## src/rtl/bg_map_fetcher_pkg.sv

```systemverilog
// Shared constants and state type for the background tile-map fetcher.
// Map bases are VRAM byte offsets; addresses are 13 bits wide.
package bg_map_fetcher_pkg;

    localparam int          BG_TILES     = 20;
    localparam int          VRAM_AW      = 13;
    localparam logic [12:0] BG_MAP0_BASE = 13'h1800;
    localparam logic [12:0] BG_MAP1_BASE = 13'h1C00;

    typedef enum logic [1:0] {
        S_IDLE  = 2'd0,
        S_FETCH = 2'd1,
        S_WRITE = 2'd2,
        S_DONE  = 2'd3
    } fetchState_t;

    function automatic logic [9:0] mapOffset(input logic [4:0] trow, input logic [4:0] col);
        return {trow, col};
    endfunction

endpackage

```

## src/rtl/bg_map_addr.sv

```systemverilog
// Combinational BG map address: base + {tile row, tile column}.
// Row and column both wrap modulo the 32x32 map.
module bg_map_addr
    import bg_map_fetcher_pkg::*;
#(
    parameter logic [12:0] MAP0_BASE = BG_MAP0_BASE,
    parameter logic [12:0] MAP1_BASE = BG_MAP1_BASE
) (
    input  logic [7:0]  ly,
    input  logic [7:0]  scy,
    input  logic [7:0]  scx,
    input  logic [4:0]  tileIdx,
    input  logic        mapSel,
    output logic [12:0] addr
);

    logic [3:0] fineSum;
    logic [4:0] trow;
    logic [4:0] col;

    always_comb begin
        // ((ly + scy) mod 256) >> 3, formed from the coarse parts plus the fine-row carry
        fineSum = {1'b0, ly[2:0]} + {1'b0, scy[2:0]};
        trow    = ly[7:3] + scy[7:3] + {4'b0000, fineSum[3]};
        col     = scx[7:3] + tileIdx;
        addr    = (mapSel ? MAP1_BASE : MAP0_BASE) + {3'b000, mapOffset(trow, col)};
    end

endmodule

```

## src/rtl/bg_map_fetcher.sv

```systemverilog
// Per-scanline BG tile-map fetcher: reads TILES map bytes over a req/ack
// VRAM port and writes them to scanline RAM entries 0..TILES-1.
module bg_map_fetcher
    import bg_map_fetcher_pkg::*;
#(
    parameter int          TILES     = BG_TILES,
    parameter logic [12:0] MAP0_BASE = BG_MAP0_BASE,
    parameter logic [12:0] MAP1_BASE = BG_MAP1_BASE
) (
    input  logic        clk,
    input  logic        rst,
    input  logic        start,
    input  logic        abort,
    input  logic [7:0]  ly,
    input  logic [7:0]  scy,
    input  logic [7:0]  scx,
    input  logic        map_sel,
    output logic        vram_rd_req,
    output logic [12:0] vram_addr,
    input  logic        vram_rd_ack,
    input  logic [7:0]  vram_rd_data,
    output logic        sl_wr_en,
    output logic [4:0]  sl_addr,
    output logic [7:0]  sl_wr_data,
    output logic        busy,
    output logic        done
);

    localparam logic [4:0] LAST_TILE = 5'(TILES - 1);

    fetchState_t state;
    logic [4:0]  tileCnt;
    logic [7:0]  lyL;
    logic [7:0]  scyL;
    logic [7:0]  scxL;
    logic        mapSelL;

    logic [7:0]  addrLy;
    logic [7:0]  addrScy;
    logic [7:0]  addrScx;
    logic [4:0]  addrIdx;
    logic        addrMap;
    logic [12:0] nextAddr;

    // Address of the next request: tile 0 from the live inputs when leaving
    // IDLE, otherwise tile tileCnt+1 from the latched line parameters.
    always_comb begin
        addrLy  = (state == S_IDLE) ? ly      : lyL;
        addrScy = (state == S_IDLE) ? scy     : scyL;
        addrScx = (state == S_IDLE) ? scx     : scxL;
        addrMap = (state == S_IDLE) ? map_sel : mapSelL;
        addrIdx = (state == S_IDLE) ? 5'd0    : tileCnt + 5'd1;
    end

    bg_map_addr #(
        .MAP0_BASE (MAP0_BASE),
        .MAP1_BASE (MAP1_BASE)
    ) uAddr (
        .ly      (addrLy),
        .scy     (addrScy),
        .scx     (addrScx),
        .tileIdx (addrIdx),
        .mapSel  (addrMap),
        .addr    (nextAddr)
    );

    always_ff @(posedge clk or posedge rst) begin
        if (rst) begin
            state       <= S_IDLE;
            tileCnt     <= 5'd0;
            lyL         <= 8'd0;
            scyL        <= 8'd0;
            scxL        <= 8'd0;
            mapSelL     <= 1'b0;
            vram_rd_req <= 1'b0;
            vram_addr   <= 13'd0;
            sl_wr_en    <= 1'b0;
            sl_addr     <= 5'd0;
            sl_wr_data  <= 8'd0;
            busy        <= 1'b0;
            done        <= 1'b0;
        end else begin
            done     <= 1'b0;
            sl_wr_en <= 1'b0;
            case (state)
                S_IDLE: begin
                    if (start) begin
                        lyL         <= ly;
                        scyL        <= scy;
                        scxL        <= scx;
                        mapSelL     <= map_sel;
                        tileCnt     <= 5'd0;
                        vram_rd_req <= 1'b1;
                        vram_addr   <= nextAddr;
                        busy        <= 1'b1;
                        state       <= S_FETCH;
                    end
                end
                S_FETCH: begin
                    if (abort) begin
                        vram_rd_req <= 1'b0;
                        busy        <= 1'b0;
                        state       <= S_IDLE;
                    end else if (vram_rd_ack) begin
                        vram_rd_req <= 1'b0;
                        sl_wr_en    <= 1'b1;
                        sl_addr     <= tileCnt;
                        sl_wr_data  <= vram_rd_data;
                        state       <= S_WRITE;
                    end
                end
                S_WRITE: begin
                    if (abort) begin
                        busy  <= 1'b0;
                        state <= S_IDLE;
                    end else if (tileCnt == LAST_TILE) begin
                        done  <= 1'b1;
                        state <= S_DONE;
                    end else begin
                        tileCnt     <= tileCnt + 5'd1;
                        vram_rd_req <= 1'b1;
                        vram_addr   <= nextAddr;
                        state       <= S_FETCH;
                    end
                end
                S_DONE: begin
                    busy  <= 1'b0;
                    state <= S_IDLE;
                end
                default: begin
                    vram_rd_req <= 1'b0;
                    busy        <= 1'b0;
                    state       <= S_IDLE;
                end
            endcase
        end
    end

endmodule

```

## config.mk

```make
export PLATFORM = ihp-sg13g2
export DESIGN_NAME = bg_map_fetcher
export DESIGN_NICKNAME = d
export VERILOG_FILES = /design/src/rtl/bg_map_fetcher_pkg.sv /design/src/rtl/bg_map_addr.sv /design/src/rtl/bg_map_fetcher.sv
export SDC_FILE = /design/constraint.sdc
export NUM_CORES = 1
export LEC_CHECK = 0
export ABC_AREA = 0
export BUFFER_PORTS_ARGS = -buffer_cell sg13g2_buf_2
export CAP_MARGIN = 20
export CORE_MARGIN = 22
export CORE_UTILIZATION = 35
export DETAILED_ROUTE_END_ITERATION = 8
export GPL_ROUTABILITY_DRIVEN = 1
export PLACE_DENSITY = 0.59
export REMOVE_ABC_BUFFERS = 1
export SETUP_SLACK_MARGIN = 0.4
export SYNTH_ARGS = -nofsm -noshare
export SYNTH_HDL_FRONTEND = slang
export SYNTH_SLANG_ARGS = --single-unit
export TNS_END_PERCENT = 5
```

## constraint.sdc

```tcl
create_clock -name clk -period 1.9 [get_ports clk]
set_clock_uncertainty 0.05 [all_clocks]
set_input_delay 0.19 -clock clk [delete_from_list [all_inputs] [get_ports clk]]
set_output_delay 0.19 -clock clk [all_outputs]
set_load 0.01 [all_outputs]
```

==> results of run 1 <==
==> metal layers <==
| metal | up-vias | routed length, um | track usage [%] |
|---|---|---|---|
| Metal1 | 1383 | - | - |
| Metal2 | 1128 | 6250 | 13.5 |
| Metal3 | 33 | 4890 | 8.52 |
| Metal4 | 0 | 135 | 0 |
| Metal5 | - | 0 | 0 |
==> synthesized netlist by cell type (all sizes together) <==
library cell | instances | share of area (%)
a221oi | 2 | 0.51
a22oi | 6 | 1.1
and2 | 9 | 1.4
a21o | 8 | 1.8
and3 | 1 | 0.22
buf | 18 | 4.0
xor2 | 10 | 2.6
nand3 | 13 | 2.1
or4 | 3 | 0.77
nand2 | 28 | 3.6
nand2b | 6 | 0.96
or2 | 3 | 0.48
nand3b | 3 | 0.67
o21ai | 29 | 4.6
nor3 | 6 | 0.96
dfrbpq | 58 | 50
nor4 | 6 | 1.3
xnor2 | 11 | 2.8
a21oi | 15 | 2.5
inv | 11 | 1.1
nor2b | 2 | 0.32
mux2 | 39 | 13
and4 | 3 | 0.77
nand4 | 3 | 0.57
nor2 | 19 | 2.5
==> how the worst max path moves through the flow <==
stage | start | end | slack, ns | depth (start not counted)
floorplan | state[0] | tileCnt[2] | 0.16 | 6
global placement | state[0] | vram_addr[9] | 0.38 | 6
detailed placement | state[0] | vram_addr[9] | 0.33 | 6
CTS | state[1] | scyL[1] | 0.42 | 6
global route | tileCnt[1] | vram_addr[4] | 0.37 | 6
finish | tileCnt[1] | vram_addr[4] | 0.49 | 6
==> area by class of cell <==
| type | count | share of cell area [%] |
|---|---|---|
| flip-flops and latches | 58 | 40.1 |
| multi-input cells | 225 | 36.4 |
| repair buffers | 118 | 16.6 |
| clock buffers | 17 | 5.53 |
| inverters | 11 | 0.845 |
| clock inverters | 6 | 0.461 |
==> sequential cells by signal, summed over array words and instances (netlist names) <==
signal and count:
lyL 8, busy 1, sl_wr_en 1, scxL 5, vram_rd_req 1, sl_addr 5
state 2, sl_wr_data 8, mapSelL 1, scyL 8, vram_addr 12, tileCnt 5
done 1
==> critical path, stage by stage (launching register included) <==
cell and delay (ns):
dfrbpq_1 0.24, and2_1 0.19, nor4_2 0.24, o21ai_1 0.10
a221oi_1 0.22, nor2_1 0.08, or4_1 0.18
==> cells in the final DEF, fill, tap and decap left out, types with 13 or more instances in the layout <==
master and count:
buf_2 68, dfrbpq_1 57, buf_8 16, nor2_1 16, buf_1 28, o21ai_1 29, inv_1 17, nand2_1 26
mux2_1 36, dlygate4sd3_1 20, a21oi_1 14, nand3_1 13
==> power by group <==
group	switching [W]	internal [W]	total, W
logic	0.000418	0.000472	0.000890
registers	0.000128	0.00206	0.00219
clock network	0.000358	0.000642	0.00100
==> cells by family (layout without fill, tap and decap cells) <==
kind of cell	count (synthesis)	after routing	share of synthesized area, %
buffers and inverters	29	152	5.01
AO/OA/AOI/OAI	60	60	10.6
flip-flops	58	58	49.9
multiplexers	39	39	12.5
XOR/XNOR	21	21	5.36
AND/OR/NAND/NOR	105	105	16.6
==> metrics by stage <==
stage	hold slack (ns)	worst slack, ns
2_1_floorplan	0.193	0.157
3_3_place_gp	0.221	0.378
3_5_place_dp	0.229	0.335
4_1_cts	0.000287	0.416
5_1_grt	0.000196	0.374
6_report	0.0143	0.490
==> repair_timing <==
action                                  CTS  global route
pin swaps                                 1             1
endpoints found under the setup margin    4            32
cloned                                    0             0
hold buffers                              8            12
gates resized for setup                   3             6
hold endpoints to repair                  8            12
setup buffers                             2             1
==> results by group, run 1 <==
Run status
  • Status: finished with violations
  • Failing checks: fanout limit

Die
  • Tapcells: 0
  • Die width: 172 um
  • Core area: 15900 um2
  • Cell Rows: 33
  • Die height: 172 um
  • Die area: 29400 um2
  • Number of top-level pins: 68
  • Initial core utilization: 35.9%

Global routing
  • Gr ovfl total: 0
  • Initial antenna violation count: 0
  • Total Routing Usage GR: 5.35%
  • Global-route wire length before repair: 17300 um
  • Vias in the first global route: 2677
  • Largest net degree at the start of global routing: 17

Synthesis
  • Seq/Total Area, Yosys: 49.9%
  • Syn avg cell area: 18.2 um2
  • Cell count after synthesis: 312
  • Ys Warns: 1
  • Synth Register Bits: 58
  • Distinct cells, synth: 33
  • Netlist Area Pre-Place: 5690 um2

Hold path
  • Hold Crit Class: in2reg
  • Hold Path Depth: 2
  • WHS Endpoint: scxL[3]
  • Hold_sp: scx[3]

Timing
  • Rel. slew slack: 83.0%
  • Slew Viols, Final: 0
  • Setup_tns: 0 ns
  • Final period util: 74.2%
  • Final setup violation count: 0
  • Final hold violation count: 0
  • Minimum clock period: 1.41 ns
  • RSZ-0062 raised after global routing: true
  • Fmax: 709 MHz
  • Max-fanout violation count: 1
  • Tightest Pin Transition: 0.425 ns

Routing
  • Post-Route WL: 11300 um
  • DR iter-0 viols: 83
  • Final ANT Viol Nets: 0
  • DR DRC count: 0
  • DRT Pass-1 Iters: 4
  • Vias/cell: 5.85
  • Routed via count: 2544
  • Avg WL per Cell: 25.9 um

Power and ir drop
  • Maximum vdd drop: 6.33 mV
  • Pleak: 596 nW
  • Pwr per Cell Area: 576 nW/um2
  • Power Total: 0.00408 W

CTS
  • CTS tree: built
  • Htree depth: 4
  • Clock-pin slew on the worst setup and hold paths: 0.03 ns
  • CTS Buf Count: 17
  • CTS max path bufs: 2
  • Clock tree sinks: 58
  • Clock root buffer: buf_4
  • Skew-Pair Late Insertion Delay: 0.33 ns

Layout
  • Share of cells above drive strength 1: 23.0%
  • Layout Area Growth over Synthesis: 24.5%
  • Multi-input logic area: 2580 um2
  • Fillers: 948
  • Layout Cells excl Fill: 435
  • Diode count: 0
  • Net count, final: 469
  • Core Util, Final: 44.7%
  • Register Area: 2840 um2
  • Cell area after layout: 7090 um2

Placement
  • Placed Cells: 389
  • Post-Place Cell Area: 6290 um2
  • Post-DP HPWL: 8590 um
  • Routability Congestion: 0.495
  • Port bufs: 64

Critical path
  • Worst Reg-to-Reg Cells: 6
  • CP required: 2.06 ns
  • Critical path endpoint category: flop
  • Worst r2r dst: vram_addr[4]
  • Startpoint types: flop
  • RR Startpoint: tileCnt[1]
  • Critical path arrival: 1.57 ns
  • CP Max Fanout: 8
  • Internal reg-to-reg setup slack: 0.49 ns
  • Crit path kind: reg2reg

Job
  • Max Cap Viol: 0
No activity file was read; power rests on OpenSTA's default activity.
==> run 2: changes to the inputs <==
clock period = 1.45 ns   (was 1.9 ns; I/O delays follow)
==> results by group, run 2 (same netlist as run 1, synthesis figures left out) <==
Die
  • Number of top-level pins: 68 (unchanged)
  • Initial core utilization: 35.9% (unchanged)
  • Core area: 15900 um2 (unchanged)
  • Die width: 172 um (unchanged)
  • Die height: 172 um (unchanged)
  • Cell Rows: 33 (unchanged)
  • Tapcells: 0 (unchanged)
  • Die area: 29400 um2 (unchanged)

Hold path
  • Hold Crit Class: in2reg (unchanged)
  • Hold Path Depth: 3 (was 2)

Layout
  • Fillers: 942 (was 948)
  • Layout Area Growth over Synthesis: 32.3% (was 24.5%)
  • Register Area: 2850 um2 (was 2840 um2)
  • Layout Cells excl Fill: 471 (was 435)
  • Commonest non-fill, non-tap cell in the layout: buf_2 (unchanged)
  • Multi-input logic area: 2600 um2 (was 2580 um2)
  • Diode count: 0 (unchanged)
  • Biggest register: vram_addr (unchanged)
  • Most frequent cells in the layout: buf_2, dfrbpq_1, buf_1 (was buf_2, dfrbpq_1, mux2_1)
  • Max FFs per register: 12 (unchanged)
  • Share of cells above drive strength 1: 23.8% (was 23.0%)
  • Net count, final: 505 (was 469)

Global routing
  • Total Routing Usage GR: 5.63% (was 5.35%)
  • Vias in the first global route: 2850 (was 2677)
  • Global-route wire length before repair: 18300 um (was 17300 um)
  • Gr ovfl total: 0 (unchanged)
  • Initial antenna violation count: 0 (unchanged)
  • Largest net degree at the start of global routing: 17 (unchanged)

Placement
  • Routability Congestion: 0.495 (about the same)
  • Port bufs: 64 (unchanged)
  • Placed Cells: 405 (was 389)
  • Post-DP HPWL: 8830 um (was 8590 um)

Critical path
  • Internal reg-to-reg setup slack: 0.15 ns (was 0.49 ns)
  • Startpoint types: flop (unchanged)
  • Worst Reg-to-Reg Cells: 6 (unchanged)
  • CP Max Fanout: 4 (was 8)
  • Crit path kind: reg2reg (unchanged)
  • Critical path endpoint category: flop (unchanged)
  • Critical path arrival: 1.47 ns (was 1.57 ns)
  • CP required: 1.61 ns (was 2.06 ns)

CTS
  • Clock root buffer: buf_4 (unchanged)
  • Htree depth: 4 (unchanged)
  • CTS tree: built (unchanged)
  • Clock-pin slew on the worst setup and hold paths: 0.03 ns (about the same)
  • Clock tree sinks: 58 (unchanged)
  • CTS max path bufs: 2 (unchanged)
  • Skew-Pair Late Insertion Delay: 0.34 ns (was 0.33 ns)
  • CTS Buf Count: 17 (unchanged)

Routing
  • Final ANT Viol Nets: 0 (unchanged)
  • DR iter-0 viols: 124 (was 83)
  • DR DRC count: 0 (unchanged)
  • Vias/cell: 5.72 (was 5.85)
  • DRT Pass-1 Iters: 4 (unchanged)
  • Avg WL per Cell: 24.6 um (was 25.9 um)
  • Routed via count: 2696 (was 2544)
  • Post-Route WL: 11600 um (was 11300 um)

Power and ir drop
  • Pwr per Cell Area: 724 nW/um2 (was 576 nW/um2)
  • Power Total: 0.00545 W (was 0.00408 W)
  • Pleak: 572 nW (was 596 nW)
  • Maximum vdd drop: 15.8 mV (was 6.33 mV)

Timing
  • Setup_tns: 0 ns (unchanged)
  • Fmax: 767 MHz (was 709 MHz)
  • Rel. slew slack: 91.1% (was 83.0%)
  • Hold WS: 0.0207 ns (was 0.0143 ns)
  • Max-fanout violation count: 1 (unchanged)
  • Minimum clock period: 1.30 ns (was 1.41 ns)
  • RSZ-0062 raised after global routing: true (unchanged)
  • Final setup violation count: 0 (unchanged)
  • Final hold violation count: 0 (unchanged)
  • Final period util: 89.9% (was 74.2%)
  • Slew Viols, Final: 0 (unchanged)
  • Tightest Pin Transition: 0.224 ns (was 0.425 ns)

Run status
  • Failing checks: fanout limit (unchanged)
  • Status: finished with violations (unchanged)

Job
  • Max Cap Viol: 0 (unchanged)
==> run 2: report_power, final <==
part	total, W	switching, W	internal [W]
Clock	0.00131	0.000469	0.000842
Combinational	0.00126	0.000576	0.000683
Sequential	0.00288	0.000171	0.00270
==> run 2: layout make-up <==
| type | count | share of cell area, % |
|---|---|---|
| flip-flops and latches | 58 | 37.9 |
| multi-input cells | 225 | 34.6 |
| repair buffers | 154 | 21.1 |
| clock buffers | 17 | 5.21 |
| inverters | 11 | 0.820 |
| clock inverters | 6 | 0.434 |
==> run 2: metal layers <==
layer	vias to the layer above	routed length [um]	GRT usage, %
Metal1	1455	-	-
Metal2	1194	6280	14.4
Metal3	47	5080	8.78
Metal4	0	245	0
Metal5	-	0	0
==> run 2: stage by stage <==
stage / instance area [um2] / setup WS (ns) / utilization (%)
5_1_grt: 7530 / 0.0862 / 47.4
6_report: 7530 / 0.147 / 47.4
3_3_place_gp: 6430 / 0.125 / 40.5
2_1_floorplan: 5460 / -0.293 / -
4_1_cts: 7460 / 0.154 / 47.0
3_5_place_dp: 6430 / 0.0906 / 40.5
==> run 2: path summary, 6_finish.rpt <==
kind | startpoint | end
setup / recovery | state[0] | vram_addr[9]
hold / removal | scx[7] | scxL[7]
max in group asynchronous | rst | lyL[5]
min in group asynchronous | rst | tileCnt[1]
hold reg to reg | vram_addr[0] | vram_addr[0]
setup reg to reg | state[0] | vram_addr[9]
==> run 2: worst max-delay path, stage by stage, from the launching register on <==
cell and delay (ns):
dfrbpq_2 0.19, or2_2 0.17, mux2_2 0.17, a21o_1 0.12
a22oi_1 0.11, mux2_1 0.18, or4_1 0.19
==> run 2: repair_timing <==
| action | CTS | global route |
|---|---|---|
| setup buffers | 8 | 4 |
| hold buffers | 31 | 0 |
| pin swaps | 10 | 6 |
| endpoints found under the hold margin | 33 | 0 |
| resized for setup | 13 | 7 |
| endpoints found under the setup margin | 57 | 58 |
==> run 3: changes to the inputs <==
CELL_PAD_IN_SITES_DETAIL_PLACEMENT = 1   (was default)
CELL_PAD_IN_SITES_GLOBAL_PLACEMENT = 1   (was default)
PLACE_DENSITY = 0.7   (was 0.59)
==> results by group, run 3 (same netlist as run 1, synthesis figures left out) <==
Run status
  • Status: finished with violations (unchanged)
  • Failing checks: fanout limit (unchanged)

Placement
  • Post-DP HPWL: 9260 um (was 8830 um)
  • Routability Congestion: 0.518 (was 0.495)
  • Pre-CTS WS: 0.0711 ns (was 0.0906 ns)
  • Port bufs: 64 (unchanged)

Routing
  • Final ANT Viol Nets: 0 (unchanged)
  • DR DRC count: 0 (unchanged)
  • DR iter-0 viols: 73 (was 124)
  • Avg WL per Cell: 26.3 um (was 24.6 um)
  • Vias/cell: 5.68 (was 5.72)
  • Post-Route WL: 12500 um (was 11600 um)
  • DRT Pass-1 Iters: 4 (unchanged)
  • Routed via count: 2689 (was 2696)

Hold path
  • Hold_sp: ly[6] (was scx[7])
  • WHS Endpoint: lyL[6] (was scxL[7])
  • Hold Crit Class: in2reg (unchanged)
  • Hold Path Depth: 3 (unchanged)

Die
  • Initial core utilization: 35.9% (unchanged)
  • Number of top-level pins: 68 (unchanged)
  • Die area: 29400 um2 (unchanged)
  • Die height: 172 um (unchanged)
  • Tapcells: 0 (unchanged)
  • Die width: 172 um (unchanged)
  • Cell Rows: 33 (unchanged)
  • Core area: 15900 um2 (unchanged)

Critical path
  • Critical path endpoint category: flop (unchanged)
  • Worst r2r dst: vram_addr[9] (unchanged)
  • Worst Reg-to-Reg Cells: 8 (was 6)
  • Internal reg-to-reg setup slack: 0.14 ns (was 0.15 ns)
  • Most frequent CP cell: buf_8
  • Critical path arrival: 1.48 ns (was 1.47 ns)
  • RR Startpoint: state[1] (was state[0])
  • Startpoint types: flop (unchanged)
  • Max stage delay on crit path: 0.19 ns (about the same)
  • CP max-delay cell: dfrbpq_2 (unchanged)
  • CP required: 1.61 ns (about the same)
  • CP Max Fanout: 7 (was 4)
  • Crit path kind: reg2reg (unchanged)
  • Worst path cell trace: buf_2, nor2_2, buf_8, buf_8, o21ai_1, and4_1, mux2_1, or4_1 (was or2_2, mux2_2, a21o_1, a22oi_1, mux2_1, or4_1)

CTS
  • Clock-pin slew on the worst setup and hold paths: 0.03 ns (about the same)
  • Skew-Pair Late Insertion Delay: 0.33 ns (was 0.34 ns)
  • Htree depth: 4 (unchanged)
  • Clock root buffer: buf_4 (unchanged)
  • CTS max path bufs: 2 (unchanged)
  • Clock tree sinks: 58 (unchanged)
  • CTS Buf Count: 17 (unchanged)
  • CTS tree: built (unchanged)

Timing
  • Final WS setup: 0.136 ns (was 0.147 ns)
  • Final period util: 90.7% (was 89.9%)
  • Setup_tns: 0 ns (unchanged)
  • RSZ-0062 raised after global routing: true (unchanged)
  • Final setup violation count: 0 (unchanged)
  • Fmax: 761 MHz (was 767 MHz)
  • Tightest Pin Transition: 0.227 ns (was 0.224 ns)
  • Final hold violation count: 0 (unchanged)
  • Slew Viols, Final: 0 (unchanged)
  • Rel. slew slack: 91.0% (was 91.1%)
  • Max-fanout violation count: 1 (unchanged)
  • Minimum clock period: 1.31 ns (was 1.30 ns)

Layout
  • Diode count: 0 (unchanged)
  • Max FFs per register: 12 (unchanged)
  • Share of cells above drive strength 1: 24.5% (was 23.8%)
  • Core Util, Final: 47.8% (was 47.4%)
  • Biggest register: vram_addr (unchanged)
  • Most frequent cells in the layout: buf_2, dfrbpq_1, buf_1 (unchanged)
  • Fillers: 1075 (was 942)
  • Layout Area Growth over Synthesis: 33.2% (was 32.3%)
  • Commonest non-fill, non-tap cell in the layout: buf_2 (unchanged)
  • Net count, final: 507 (was 505)

Power and ir drop
  • Comb power frac: 23.4% (was 23.1%)
  • Flop pwr share: 52.6% (was 52.8%)
  • Clk pwr share: 24.0% (was 24.1%)
  • Maximum vdd drop: 7.01 mV (was 15.8 mV)
  • Pleak: 530 nW (was 572 nW)
  • Cell-internal power: 0.00424 W (was 0.00423 W)
  • Sw Pwr: 0.00123 W (was 0.00122 W)
  • Sw Share: 22.4% (was 22.3%)
  • Pwr per Cell Area: 722 nW/um2 (was 724 nW/um2)

Global routing
  • Largest net degree at the start of global routing: 17 (unchanged)
  • Total Routing Usage GR: 5.91% (was 5.63%)
  • Gr ovfl total: 0 (unchanged)
  • Initial antenna violation count: 0 (unchanged)
  • Global-route wire length before repair: 19200 um (was 18300 um)
  • Vias in the first global route: 2930 (was 2850)

Job
  • Max Cap Viol: 0 (unchanged)
run 3: worst max-delay path, delay by kind of cell, from the launching register on:
family,cells,cell delay [ns]
compound gates,1,0.13
buf+inv,3,0.27
flops,1,0.19
mux,1,0.11
simple gates,3,0.44
run 3: power groups by stage:
stage | sequential [W] | combinational (W) | clock, W
global route | 0.00292 | 0.00141 | 0.00141
detailed placement | 0.00290 | 0.00117 | 0
global placement | 0.00288 | 0.00115 | 0
CTS | 0.00288 | 0.00127 | 0.00135
finish | 0.00287 | 0.00128 | 0.00131
floorplan | 0.00291 | 0.000669 | 0
run 3: layout make-up:
class | instances | area, um2 | area share (%)
timing repair buffer | 156 | 1650 | 21.8
inverter | 11 | 59.9 | 0.790
clock buffer | 17 | 392 | 5.17
multi-input combinational | 225 | 2590 | 34.2
clock inverter | 6 | 32.7 | 0.431
sequential | 58 | 2850 | 37.6
run 3: metal layers:
layer	wire length (um)	GRT usage, %	vias to the layer above	part of all wire, %
Metal4	119	0	0	0.95
Metal3	5380	9.17	26	43
Metal5	0	0	-	0
Metal1	-	-	1458	-
Metal2	6960	15.2	1205	56
run 3: what timing repair did:
action | 4_1_cts | 5_1_grt
gates resized for setup | 11 | 11
pin swaps | 5 | 7
endpoints found under the hold margin | 31 | 0
setup endpoints to repair | 52 | 56
setup buffers | 10 | 12
hold buffers | 29 | 0
run 3: worst max path at each step:
stage	to	from
2_1_floorplan	tileCnt[2]	state[0]
3_3_place_gp	vram_addr[9]	state[1]
3_5_place_dp	vram_addr[9]	state[1]
4_1_cts	vram_addr[9]	state[1]
5_1_grt	vram_addr[4]	tileCnt[1]
6_report	vram_addr[9]	state[1]
run 3: metrics by stage:
| stage | total power [W] | cell area (um2) | cells | hold WS (ns) |
|---|---|---|---|---|
| 2_1_floorplan | 0.00358 | 5460 | 294 | 0.148 |
| 3_3_place_gp | 0.00403 | 6400 | 399 | 0.221 |
| 3_5_place_dp | 0.00407 | 6400 | 399 | 0.227 |
| 4_1_cts | 0.00550 | 7430 | 461 | 0.00648 |
| 5_1_grt | 0.00575 | 7580 | 473 | 0.00480 |
| 6_report | 0.00547 | 7580 | 473 | 0.0208 |
